### config.mk
export PLATFORM = ihp-sg13g2
export DESIGN_NAME = fx_group_accum
export DESIGN_NICKNAME = d
export VERILOG_FILES = /design/src/rtl/fpga_cfg_pkg.sv /design/src/rtl/fx_group_accum.sv
export SDC_FILE = /design/constraint.sdc
export NUM_CORES = 1
export LEC_CHECK = 0
export ABC_AREA = 1
export CORE_AREA = 20 20 226 229
export CTS_CLUSTER_DIAMETER = 100
export DETAILED_ROUTE_END_ITERATION = 6
export DIE_AREA = 0 0 246 249
export DONT_BUFFER_PORTS = 1
export PLACE_DENSITY = 0.49
export SLEW_MARGIN = 20
export SYNTH_ARGS = -nofsm -noshare
export SYNTH_HDL_FRONTEND = slang
export SYNTH_SLANG_ARGS = --single-unit
### constraint.sdc
create_clock -name clk -period 3.5 [get_ports clk]
set_input_delay 0.525 -clock clk [delete_from_list [all_inputs] [get_ports clk]]
set_output_delay 0.525 -clock clk [all_outputs]
set_load 0.01 [all_outputs]
### src/rtl/fpga_cfg_pkg.sv
// ============================================================================
//  Module      : fpga_cfg_pkg
//  Description : Fixed-point format constants and the shared saturation helper
//                used by the streaming reducers.
//  Revision    : 1.0 - initial release
// ============================================================================
`default_nettype none

package fpga_cfg_pkg;

    localparam int FP_WIDTH     = 32;
    localparam int FP_QINT      = 15;
    localparam int FP_QFRAC     = 16;
    localparam int FP_MAX_GROUP = 256;
    localparam int FP_ACC_GUARD = 8;

    // Widest accumulator the saturation helper can take.
    localparam int FX_SAT_W = 64;

    typedef struct packed {
        logic                clip;
        logic [FX_SAT_W-1:0] value;
    } fx_sat_t;

    // Clip a signed accumulator to a signed 'width'-bit range.
    function automatic fx_sat_t fx_sat(input logic signed [FX_SAT_W-1:0] acc,
                                       input int width);
        logic signed [FX_SAT_W-1:0] hi;
        logic signed [FX_SAT_W-1:0] lo;
        fx_sat_t                    r;
        hi = $signed((FX_SAT_W'(1) << (width - 1)) - FX_SAT_W'(1));
        lo = ~hi;
        if (acc > hi) begin
            r = '{clip: 1'b1, value: hi};
        end else if (acc < lo) begin
            r = '{clip: 1'b1, value: lo};
        end else begin
            r = '{clip: 1'b0, value: acc};
        end
        return r;
    endfunction

endpackage

`default_nettype wire

### src/rtl/fx_group_accum.sv
// ============================================================================
//  Module      : fx_group_accum
//  Description : Streaming signed fixed-point group accumulator with a
//                saturated, registered valid/ready result per group.
//  Revision    : 1.0 - initial release
// ============================================================================
`default_nettype none

module fx_group_accum
    import fpga_cfg_pkg::*;
#(
    parameter int WIDTH   = FP_WIDTH,
    parameter int QINT    = FP_QINT,
    parameter int QFRAC   = FP_QFRAC,
    parameter int MAX_LEN = FP_MAX_GROUP,
    parameter int GUARD   = FP_ACC_GUARD,
    parameter int CNT_W   = $clog2(MAX_LEN + 1)
) (
    input  logic             clk,
    input  logic             rst,
    input  logic             valid_in,
    output logic             ready_out,
    input  logic [WIDTH-1:0] data_in,
    input  logic             last_in,
    input  logic [CNT_W-1:0] group_len,
    output logic             valid_out,
    input  logic             ready_in,
    output logic [WIDTH-1:0] sum_out,
    output logic [CNT_W-1:0] cnt_out,
    output logic             sat_out
);

    localparam int ACC_W = WIDTH + GUARD;

    generate
        if (GUARD < $clog2(MAX_LEN)) begin : g_guard_chk
            $error("fx_group_accum: GUARD too small for MAX_LEN");
        end
        if (ACC_W >= FX_SAT_W) begin : g_accw_chk
            $error("fx_group_accum: accumulator wider than fx_sat supports");
        end
        if (QINT + QFRAC + 1 != WIDTH) begin : g_fmt_chk
            $error("fx_group_accum: QINT+QFRAC+1 must equal WIDTH");
        end
    endgenerate

    logic signed [ACC_W-1:0] acc_q, acc_d;
    logic [CNT_W-1:0]        beats_q, beats_d;
    logic [CNT_W-1:0]        len_q, len_d;
    logic                    in_group_q, in_group_d;
    logic                    valid_q, valid_d;
    logic [WIDTH-1:0]        sum_q, sum_d;
    logic [CNT_W-1:0]        cnt_q, cnt_d;
    logic                    sat_q, sat_d;

    logic                    w_accept;
    logic                    w_final;
    logic signed [ACC_W-1:0] w_sext;
    logic signed [ACC_W-1:0] w_acc_next;
    logic [CNT_W-1:0]        w_beats_next;
    logic [CNT_W-1:0]        w_len_eff;
    fx_sat_t                 w_sat;
    logic [FX_SAT_W-WIDTH-1:0] w_sat_hi_unused;

    assign ready_out = !valid_q || ready_in;
    assign w_accept  = valid_in && ready_out;

    assign w_sext       = {{GUARD{data_in[WIDTH-1]}}, data_in};
    assign w_acc_next   = in_group_q ? (acc_q + w_sext) : w_sext;
    assign w_beats_next = in_group_q ? (beats_q + CNT_W'(1)) : CNT_W'(1);
    // The length is latched on the first beat; a zero length means a 1-beat group.
    assign w_len_eff    = in_group_q ? len_q
                        : ((group_len == '0) ? CNT_W'(1) : group_len);
    assign w_final      = (w_beats_next == w_len_eff) || last_in;

    assign w_sat           = fx_sat({{(FX_SAT_W-ACC_W){w_acc_next[ACC_W-1]}}, w_acc_next},
                                    WIDTH);
    assign w_sat_hi_unused = w_sat.value[FX_SAT_W-1:WIDTH];

    always_comb begin
        acc_d      = acc_q;
        beats_d    = beats_q;
        len_d      = len_q;
        in_group_d = in_group_q;
        valid_d    = valid_q;
        sum_d      = sum_q;
        cnt_d      = cnt_q;
        sat_d      = sat_q;

        if (valid_q && ready_in) begin
            valid_d = 1'b0;
        end

        if (w_accept) begin
            acc_d      = w_acc_next;
            beats_d    = w_beats_next;
            len_d      = w_len_eff;
            in_group_d = !w_final;
            // Loading here also covers drain-and-reload with no bubble.
            if (w_final) begin
                valid_d = 1'b1;
                sum_d   = w_sat.value[WIDTH-1:0];
                cnt_d   = w_beats_next;
                sat_d   = w_sat.clip;
            end
        end
    end

    always_ff @(posedge clk or posedge rst) begin
        if (rst) begin
            acc_q      <= '0;
            beats_q    <= '0;
            len_q      <= '0;
            in_group_q <= 1'b0;
            valid_q    <= 1'b0;
            sum_q      <= '0;
            cnt_q      <= '0;
            sat_q      <= 1'b0;
        end else begin
            acc_q      <= acc_d;
            beats_q    <= beats_d;
            len_q      <= len_d;
            in_group_q <= in_group_d;
            valid_q    <= valid_d;
            sum_q      <= sum_d;
            cnt_q      <= cnt_d;
            sat_q      <= sat_d;
        end
    end

    assign valid_out = valid_q;
    assign sum_out   = sum_q;
    assign cnt_out   = cnt_q;
    assign sat_out   = sat_q;

    a_hold_stable: assert property (
        @(posedge clk) disable iff (rst)
        (valid_q && !ready_in) |=> ($stable({sum_q, cnt_q, sat_q}) && valid_q)
    );

endmodule

`default_nettype wire

# Yosys cells after proc, flatten, opt, wreduce, memory -nomap -nowiden
# Index checks and enable logic that the tools add are counted.
[word_totals] ramBits=0 inputBits=46 out_inout_bits=44 latch_bits=0 rom_bits=0 n_memories=0 ff_bits=102
[classes] n_eq_ne=1 n_reduce_logical=8 div_mod_pow=0 n_mul=0 mux=9 n_addsub=2 bitwise_logic=0 n_lt_le_gt_ge=2 shifts=0
[ops] operator="65-bit two-way mux" n=2
[ops] operator="40-bit by 32-bit adder with 40-bit output" n=1
[ops] operator="40-bit by 32-bit > comparator with 1-bit output, second input constant" n=1
[ops] operator="40-bit by 32-bit less-than comparator with 1-bit output, second input constant" n=1
[ops] operator="40-bit two-way mux" n=1
[ops] operator="9-bit two-way mux" n=3
[ops] operator="9-bit by 1-bit adder with 9-bit output, second input constant" n=1
[ops] operator="9-bit == test" n=1
[ops] operator="9-bit zero test" n=1
[ops] operator="1-bit two-way mux" n=3
[ops] operator="1-bit logical AND" n=2
[ops] operator="1-bit zero test" n=2
[ops] operator="1-bit logical OR" n=2
[ops] operator="2-bit AND reduction" n=1

# Logic depth before layout (Yosys ltp)
# Gate-level depths: netlist of run 1.
[logic_depth] word_depth=7 ltp_mapped=38 mapped_depth_nobuf=37

# Least setup slack after synthesis of run 1
# No wires, ideal clock.
[synth_timing] path_type="input-to-reg" start="in data_in[0]" end="reg sum_q[25] (netlist: sum_out[25])" path_stages=34 setup_ns=0.117 t_required_ns=3.383 slack_ns=0.672 arrival_ns=2.710 path_buffers=1 path_cell_list="nand2_2 -> o21ai_1 -> nand2_2 -> nand2_2 -> nand2_2 -> nand3_1 -> nand3_1 -> nand2_2 -> nand3_1 -> nand2_2 -> nand3_1 -> nand2_2 -> nand2_2 -> nand2_2 -> nand3_1 -> nand2_2 -> nand2_2 -> nand2_2 -> nand2_2 -> nand2_2 -> nand2_2 -> nand2_2 -> nand2_2 -> nand2_2 -> nand4_1 -> nand2_2 -> a21oi_2 -> o21ai_1 -> xnor2_1 -> nand2_2 -> buf_8 -> nand2_2 -> nand2_2 -> nand2_2"
[synth_via] elab_chain_len=5
[synth_rtl] item="start, declared" line="fx_group_accum.sv:23" rtl="input logic [WIDTH-1:0] data_in,"
[synth_rtl] item="40-bit by 32-bit adder with 40-bit output" line="fx_group_accum.sv:69" rtl="assign w_acc_next = in_group_q ? (acc_q + w_sext) : w_sext;"
[synth_rtl] item="40-bit two-way mux (*)" line="fx_group_accum.sv:69"
[synth_rtl] item="40-bit by 32-bit less-than comparator with 1-bit output" line="fpga_cfg_pkg.sv:35" rtl="end else if (acc < lo) begin"
[synth_rtl] item="65-bit two-way mux" line="fpga_cfg_pkg.sv:35"
[synth_rtl] item="65-bit two-way mux (*)" line="fpga_cfg_pkg.sv:33" rtl="if (acc > hi) begin"
[synth_rtl] item="end signal, assigned" line="fx_group_accum.sv:125" rtl="sum_q <= sum_d;"
[synth_rtl] item="end, declared" line="fx_group_accum.sv:52" rtl="logic [WIDTH-1:0] sum_q, sum_d;"
# Mark *: on every way between the ends. The rest lies on a longest branch, timed or not.
# A chain may end at the register's enable or synchronous reset.

# Worst setup path in the final report of run 1
[layout_timing] start="reg acc_q[0]" end="reg sum_q[14] (netlist: sum_out[14])"
[layout_via] elab_chain_len=5
[layout_rtl] item="start, declared" line="fx_group_accum.sv:47" rtl="logic signed [ACC_W-1:0] acc_q, acc_d;"
[layout_rtl] item="start signal, assigned" line="fx_group_accum.sv:111" rtl="acc_q <= '0;"
[layout_rtl] item="start signal, assigned" line="fx_group_accum.sv:120" rtl="acc_q <= acc_d;"
[layout_rtl] item="40-bit by 32-bit adder with 40-bit output (*)" line="fx_group_accum.sv:69"
[layout_rtl] item="40-bit two-way mux (*)" line="fx_group_accum.sv:69"
[layout_rtl] item="40-bit by 32-bit less-than comparator with 1-bit output" line="fpga_cfg_pkg.sv:35"
[layout_rtl] item="65-bit two-way mux" line="fpga_cfg_pkg.sv:35"
[layout_rtl] item="65-bit two-way mux (*)" line="fpga_cfg_pkg.sv:33"
# Marks and branches as above.

==> load_flow_metrics.sql, run 1 <==
INSERT INTO impl_metrics (metric_group, metric, value, unit) VALUES
('timing', 'timing.final.hold_violations', '0', ''),
('die', 'n_tap_cell', '0', ''),
('die', 'io-pin-count', '90', ''),
('critical_path', 'timing.critical_path.to_type', 'register', ''),
('die', 'starting_utilization_of_the_core_area', '29.9', '%'),
('power_and_ir_drop', 'power-per-cell-area', '388', 'mW/mm²'),
('drt', 'routed_wire_length_per_instance', '25.4', 'µm'),
('timing', 'fin_crit', '3.03', 'ns'),
('die', 'die_h', '249', 'µm'),
('global_routing', 'metal2_usage', '13.6', '%'),
('placed_design', 'routabilityCongestion', '0.521', ''),
('global_routing', 'grt_pass1_wl', '40.4', 'mm'),
('placed_design', 'portBuffers', '0', ''),
('clocking', 'clock-root-buffer', 'sg13g2_buf_8', ''),
('timing', 'tightestPinTransition', '0.332', 'ns'),
('global_routing', 'grt_pass1_vias', '6115', ''),
('critical_path', 'cpMaxStageDelayCell', 'sg13g2_dfrbpq_1', ''),
('power_and_ir_drop', 'leakagePower', '1830', 'nW'),
('run', 'timing.max_cap.violations', '0', ''),
('synth', 'share_of_synthesized_area_occupied_by_flip_flops_and_latches', '39.9', '%'),
('timing', 'report.final.setup_viol', '0', ''),
('synth', 'synthesis.nets', '1010', ''),
('timing', 'max_fanout_violation_count', '1', ''),
('critical_path', 'crit_arrival', '3.20', 'ns'),
('power_and_ir_drop', 'totalPowerFinal', '0.00524', 'W'),
('synth', 'syn_inst', '964', ''),
('timing', 'timing.final.crit_share', '86.4', '%'),
('critical_path', 'timing.critical_path.slowest_cell_delay', '0.20', 'ns'),
('clocking', 'clock_latency_on_the_worst_skew_pair', '0.31', 'ns'),
('timing', 'timing.fmax', '331', 'MHz'),
('clocking', 'htreeDepth', '4', ''),
('critical_path', 'reg2regPathDepth', '34', ''),
('critical_path', 'critical_path_peak_fanout', '8', ''),
('die', 'core', '0.0419', 'mm²'),
('layout', 'antennaDiodeCount', '0', ''),
('synth', 'synth.lib_cells_used.distinct', '27', ''),
('clocking', 'cts_tree', 'built', ''),
('layout', 'postLayoutCoreUtil', '32.2', '%'),
('drt', 'vias_per_cell', '5.74', ''),
('global_routing', 'metal4_usage', '0', '%'),
('global_routing', 'globalRouteTotalUtil', '5.73', '%'),
('global_routing', 'most_used_routing_layer_in_global_routing', 'Metal2', ''),
('critical_path', 'setup.worst_path.end', 'sum_out[14]', ''),
('outcome', 'outcome', 'complete, but fails checks', ''),
('timing', 'maxSlewHeadroom', '86.8', '%'),
('timing', 'grt_setup_unrepaired', 'false', ''),
('timing', 'clock-skew-final', '0.0154', 'ns'),
('critical_path', 'critPathLaunchType', 'register', ''),
('min_path', 'timing.hold.worst_path_depth', '2', ''),
('layout', 'layout-drive-gt1-share', '14.8', '%'),
('power_and_ir_drop', 'ir_drop', '7.95', 'mV'),
('layout', 'layout.nets', '1055', ''),
('die', 'die_width', '246', 'µm'),
('synth', 'flip_flop_and_latch_count_after_synthesis', '102', ''),
('drt', 'drt_pre_antenna_iters', '4', ''),
('drt', 'post_detailed_route_drc_marker_count', '0', ''),
('die', 'floorplan.rows', '54', ''),
('clocking', 'cts.sink_count', '102', ''),
('timing', 'finalSetupTns', '0', 'ns'),
('outcome', 'failed_checks', 'fanout limit', ''),
('drt', 'postRouteWirelength', '25.8', 'mm'),
('global_routing', 'antenna_found_initial', '0', ''),
('layout', 'final-seq-area', '0.00500', 'mm²'),
('global_routing', 'pin_count_of_the_biggest_net_entering_global_routing', '17', ''),
('drt', 'dr_total_vias', '5834', ''),
('clocking', 'clkTransAtPathRegs', '0.03', 'ns'),
('die', 'die_footprint', '0.0613', 'mm²'),
('layout', 'layout-area-overhead-vs-synth', '7.69', '%'),
('synth', 'yosys_warnings', '1', ''),
('layout', 'fill_cells', '2848', ''),
('critical_path', 'worst_setup_path_startpoint', 'acc_q[0]', '');
## worst min path at each step
stage	from	endpoint
floorplan	len_q[5]	len_q[5]
global placement	len_q[5]	len_q[5]
detailed placement	len_q[5]	len_q[5]
CTS	len_q[5]	len_q[5]
global route	len_q[2]	len_q[2]
finish	len_q[5]	len_q[5]
## where the power goes
part	switching, W	total [W]	internal, W
clock	0.000379	0.00107	0.000693
combinational	0.00102	0.00171	0.000692
sequential	0.000275	0.00246	0.00218
## per-stage QoR
stage | worst slack (ns) | cell area [µm²] | std cells | hold WS, ns
after floorplan | 0.672 | 12500 | 964 | 0.269
after global placement | 0.0948 | 12700 | 989 | 0.282
after detailed placement | 0.0827 | 12700 | 989 | 0.290
after CTS | 0.372 | 13500 | 1016 | 0.299
after global routing | 0.00659 | 13500 | 1017 | 0.320
final | 0.475 | 13500 | 1017 | 0.297
## worst max-delay path: cells and delay by family (launching register included)
| family | cells | cell delay, ns |
|---|---|---|
| XOR/XNOR | 1 | 0.20 |
| AND/OR/NAND/NOR | 29 | 2.04 |
| buffers and inverters | 1 | 0.20 |
| AO/OA/AOI/OAI | 3 | 0.29 |
| flip-flops | 1 | 0.20 |
## what timing repair did
item | CTS | global route
endpoints found under the setup margin | 0 | 18
setup buffers | 0 | 1
endpoints found under the hold margin | 0 | 0
gates resized for setup | 0 | 0
hold buffers | 0 | 0
## flip-flops by register name (all words and copies together), names as in the netlist
signal and flops:
acc_q 40, len_q 9, sum_out 32, in_group_q 1
valid_out 1, cnt_out 9, beats_q 9, sat_out 1
## cell type report
type                    count  area share (%)
clock buffers              17            5.55
clock inverters            10           0.403
inverters                  88            3.55
multi-input cells         738            49.6
flip-flops and latches    102            37.0
repair buffers             62            3.86
## synthesized netlist by cell type
| library cell | instances | area share, % |
|---|---|---|
| sg13g2_a21o_1 | 2 | 0.20 |
| sg13g2_a21oi_1 | 89 | 6.4 |
| sg13g2_a21oi_2 | 1 | 0.12 |
| sg13g2_a221oi_1 | 1 | 0.12 |
| sg13g2_a22oi_1 | 1 | 0.087 |
| sg13g2_and2_1 | 10 | 0.72 |
| sg13g2_and3_1 | 1 | 0.10 |
| sg13g2_buf_1 | 29 | 1.7 |
| sg13g2_buf_2 | 1 | 0.072 |
| sg13g2_buf_8 | 6 | 1.1 |
| sg13g2_dfrbpq_1 | 102 | 40 |
| sg13g2_inv_1 | 88 | 3.8 |
| sg13g2_mux2_1 | 9 | 1.3 |
| sg13g2_nand2_1 | 182 | 11 |
| sg13g2_nand2_2 | 124 | 11 |
| sg13g2_nand2b_1 | 19 | 1.4 |
| sg13g2_nand3_1 | 27 | 2.0 |
| sg13g2_nand4_1 | 3 | 0.26 |
| sg13g2_nor2_1 | 137 | 7.9 |
| sg13g2_nor2_2 | 2 | 0.17 |
| sg13g2_nor2b_1 | 13 | 0.94 |
| sg13g2_nor3_1 | 8 | 0.58 |
| sg13g2_nor4_1 | 3 | 0.26 |
| sg13g2_o21ai_1 | 61 | 4.4 |
| sg13g2_or2_1 | 2 | 0.14 |
| sg13g2_xnor2_1 | 28 | 3.2 |
| sg13g2_xor2_1 | 15 | 1.7 |
## routing by layer
| layer | vias to the layer above | wire, µm |
|---|---|---|
| Metal1 | 3202 | - |
| Metal2 | 2591 | 13600 |
| Metal3 | 41 | 12000 |
| Metal4 | 0 | 216 |
| Metal5 | - | 0 |
## layout by cell type, fill, tap and decap left out
| cell | netlist | final |
|---|---|---|
| sg13g2_nor2_1 | 137 | 137 |
| sg13g2_nand4_1 | 3 | 3 |
| sg13g2_nand2b_1 | 19 | 19 |
| sg13g2_nand2_1 | 182 | 182 |
| sg13g2_a21oi_2 | 1 | 1 |
| sg13g2_and2_1 | 10 | 10 |
| sg13g2_buf_2 | 1 | 3 |
| sg13g2_a21o_1 | 2 | 2 |
| sg13g2_dfrbpq_1 | 102 | 102 |
| sg13g2_buf_8 | 6 | 5 |
| sg13g2_buf_16 | 0 | 16 |
| sg13g2_a221oi_1 | 1 | 1 |
| sg13g2_or2_1 | 2 | 2 |
| sg13g2_nor3_1 | 8 | 8 |
| sg13g2_nor2_2 | 2 | 2 |
| sg13g2_nand3_1 | 27 | 27 |
| sg13g2_xnor2_1 | 28 | 28 |
| sg13g2_a21oi_1 | 89 | 89 |
| sg13g2_nor4_1 | 3 | 3 |
| sg13g2_buf_1 | 29 | 55 |
| sg13g2_and3_1 | 1 | 1 |
| sg13g2_xor2_1 | 15 | 15 |
| sg13g2_nor2b_1 | 13 | 13 |
| sg13g2_nand2_2 | 124 | 124 |
| sg13g2_mux2_1 | 9 | 9 |
| sg13g2_a22oi_1 | 1 | 1 |
| sg13g2_inv_1 | 88 | 98 |
| sg13g2_o21ai_1 | 61 | 61 |
## cell families (layout without fill, tap and decap cells)
| family | Yosys count | in the layout | share of synthesized area (%) |
|---|---|---|---|
| compound gates | 155 | 155 | 11.4 |
| xor+xnor | 43 | 43 | 4.98 |
| buf+inv | 124 | 177 | 6.70 |
| flops | 102 | 102 | 39.9 |
| mux | 9 | 9 | 1.30 |
| simple gates | 531 | 531 | 35.8 |
No activity file was read; power rests on OpenSTA's default activity.
==> run 2, diff against run 1 <==
--- a/config.mk
+++ b/config.mk
@@ -11,7 +11,6 @@
 export DETAILED_ROUTE_END_ITERATION = 6
 export DIE_AREA = 0 0 246 249
 export DONT_BUFFER_PORTS = 1
-export PLACE_DENSITY = 0.49
 export SLEW_MARGIN = 20
 export SYNTH_ARGS = -nofsm -noshare
 export SYNTH_HDL_FRONTEND = slang
==> load_flow_metrics.sql, run 2 (same netlist as run 1, synthesis figures left out) <==
INSERT INTO impl_metrics (metric_group, metric, value, unit) VALUES
('outcome', 'outcome', 'complete, but fails checks', ''),
('outcome', 'failed_checks', 'fanout limit', ''),
('critical_path', 'timing.critical_path.slowest_cell_delay', '0.23', 'ns'),
('critical_path', 'worstSetupPathType', 'input pin to register', ''),
('global_routing', 'globalRoute.totalOverflow', '0', ''),
('clocking', 'numCtsBuffers', '17', ''),
('critical_path', 'path_common_cell', 'sg13g2_nand2_2', ''),
('drt', 'dr.first_iter.drc_count', '236', ''),
('power_and_ir_drop', 'leakagePower', '1840', 'nW'),
('min_path', 'hold_class', 'register to register', ''),
('clocking', 'cts_tree', 'built', ''),
('die', 'io-pin-count', '90', ''),
('layout', 'max_flop_register', 'acc_q', ''),
('drt', 'drt.antenna.violating_nets', '0', ''),
('layout', 'number_of_flip_flops_in_the_largest_register', '40', ''),
('placed_design', 'place_hpwl', '20.4', 'mm'),
('timing', 'report.final.setup_viol', '0', ''),
('die', 'floorplan.rows', '54', ''),
('clocking', 'htreeDepth', '4', ''),
('layout', 'layout-area-overhead-vs-synth', '7.43', '%'),
('timing', 'timing.final.hold_violations', '0', ''),
('timing', 'timing.fmax', '314', 'MHz'),
('drt', 'post_detailed_route_drc_marker_count', '0', ''),
('drt', 'dr_total_vias', '5874', ''),
('run', 'timing.max_cap.violations', '0', ''),
('clocking', 'clock-root-buffer', 'sg13g2_buf_8', ''),
('timing', 'clock-skew-final', '0.00750', 'ns'),
('timing', 'grt_setup_unrepaired', 'false', ''),
('critical_path', 'crit_arrival', '3.36', 'ns'),
('clocking', 'post_cts_resized', '0', ''),
('power_and_ir_drop', 'power-per-cell-area', '385', 'mW/mm²'),
('die', 'starting_utilization_of_the_core_area', '29.9', '%'),
('timing', 'tightestPinTransition', '0.344', 'ns'),
('timing', 'fin_crit', '3.18', 'ns'),
('placed_design', 'portBuffers', '0', ''),
('timing', 'max_fanout_violation_count', '1', ''),
('clocking', 'clock_path_buffers', '2', ''),
('critical_path', 'crit_buf_inv', '1', ''),
('layout', 'multi_input_area', '0.00670', 'mm²'),
('global_routing', 'pin_count_of_the_biggest_net_entering_global_routing', '17', ''),
('layout', 'layout-drive-gt1-share', '14.7', '%'),
('layout', 'layout_common_cells', 'sg13g2_nand2_1 (182), sg13g2_nor2_1 (137), sg13g2_nand2_2 (124), sg13g2_dfrbpq_1 (102), sg13g2_inv_1 (98)', ''),
('critical_path', 'critPathLaunchType', 'input pin', ''),
('timing', 'finalMaxSlewViolations', '0', ''),
('critical_path', 'crit_family', 'simple AND/OR/NAND/NOR gates', ''),
('clocking', 'post_cts_hold_buffer_count', '0', ''),
('layout', 'fill_cells', '2832', ''),
('critical_path', 'cpMaxStageDelayCell', 'sg13g2_xnor2_1', ''),
('drt', 'vias_per_cell', '5.77', ''),
('die', 'die_h', '249', 'µm'),
('clocking', 'cts.repair_timing.setup_buffer_count', '0', ''),
('power_and_ir_drop', 'ir_drop', '7.21', 'mV'),
('placed_design', 'post-place-cells', '991', ''),
('critical_path', 'timing.reg2reg.setup_slack', '0.33', 'ns'),
('layout', 'layout_commonest_cell', 'sg13g2_nand2_1', ''),
('global_routing', 'antenna_found_initial', '0', ''),
('drt', 'routed_wire_length_per_instance', '24.4', 'µm'),
('timing', 'finalSetupTns', '0', 'ns'),
('global_routing', 'globalRouteTotalUtil', '5.49', '%'),
('clocking', 'clock_latency_on_the_worst_skew_pair', '0.30', 'ns'),
('clocking', 'cts.sink_count', '102', ''),
('drt', 'drt_pre_antenna_iters', '4', ''),
('global_routing', 'grt_pass1_wl', '38.6', 'mm'),
('critical_path', 'critical_path_peak_fanout', '7', ''),
('layout', 'final-seq-area', '0.00500', 'mm²'),
('power_and_ir_drop', 'totalPowerFinal', '0.00518', 'W'),
('layout', 'layoutNonFillerInstCount', '1018', ''),
('global_routing', 'grt_pass1_vias', '5993', ''),
('die', 'die_footprint', '0.0613', 'mm²'),
('critical_path', 'timing.critical_path.to_type', 'register', ''),
('layout', 'antennaDiodeCount', '0', ''),
('drt', 'postRouteWirelength', '24.8', 'mm'),
('timing', 'timing.final.crit_share', '90.9', '%'),
('timing', 'maxSlewHeadroom', '86.3', '%'),
('die', 'die_width', '246', 'µm'),
('layout', 'layout.nets', '1056', ''),
('placed_design', 'routabilityCongestion', '0.526', ''),
('die', 'n_tap_cell', '0', ''),
('die', 'core', '0.0419', 'mm²'),
('critical_path', 'worst_path_required_time', '3.68', 'ns'),
('clocking', 'clkTransAtPathRegs', '0.03', 'ns');
-- run 2: cell count changes in the layout (fill, tap and decap cells not counted), sizes merged --
cell / before / now
buf: 79 / 80
-- run 2: final cells by class --
| type | instances | share of cell area [%] |
|---|---|---|
| flip-flops and latches | 102 | 37.1 |
| clock buffers | 17 | 5.57 |
| inverters | 88 | 3.56 |
| clock inverters | 10 | 0.404 |
| multi-input cells | 738 | 49.7 |
| repair buffers | 63 | 3.63 |
-- run 2: final timing paths --
| kind | start | cells after the start | endpoint |
|---|---|---|---|
| max | data_in[0] | 34 | sum_out[2] |
| min reg2reg | len_q[7] | 2 | len_q[7] |
| min in group asynchronous | rst | 1 | cnt_out[1] |
| max in group asynchronous | rst | 4 | sum_out[11] |
| min | len_q[7] | 2 | len_q[7] |
| max reg2reg | acc_q[0] | 34 | sum_out[2] |
-- run 2: worst register-to-register path: cells and delay by family (launching register included) --
kind	cells	stage delay, ns
buffers and inverters	1	0.22
AOI/OAI and AO/OA	3	0.28
and+or+nand+nor	29	2.14
DFF	1	0.20
xor gates and xnor gates	1	0.23
-- run 2: metrics by stage --
stage / util, % / hold slack [ns] / cell area, µm² / setup slack (ns)
floorplan: - / 0.269 / 12500 / 0.672
global placement: 30.2 / 0.283 / 12700 / 0.0396
detailed placement: 30.2 / 0.291 / 12700 / -0.00856
CTS: 32.1 / 0.299 / 13500 / 0.305
global route: 32.1 / 0.304 / 13500 / 0.0252
finish: 32.1 / 0.297 / 13500 / 0.318
-- run 2: layer usage --
layer | global-route usage (%) | up-vias | wire length [µm]
Metal4 | 0 | 0 | 361
Metal1 | - | 3206 | -
Metal3 | 9.12 | 47 | 11300
Metal5 | 0 | - | 0
Metal2 | 13.3 | 2621 | 13200
-- run 2: power by group --
part,switching [W],internal (W)
Sequential,0.000272,0.00218
Combinational,0.00101,0.000658
Clock,0.000367,0.000693
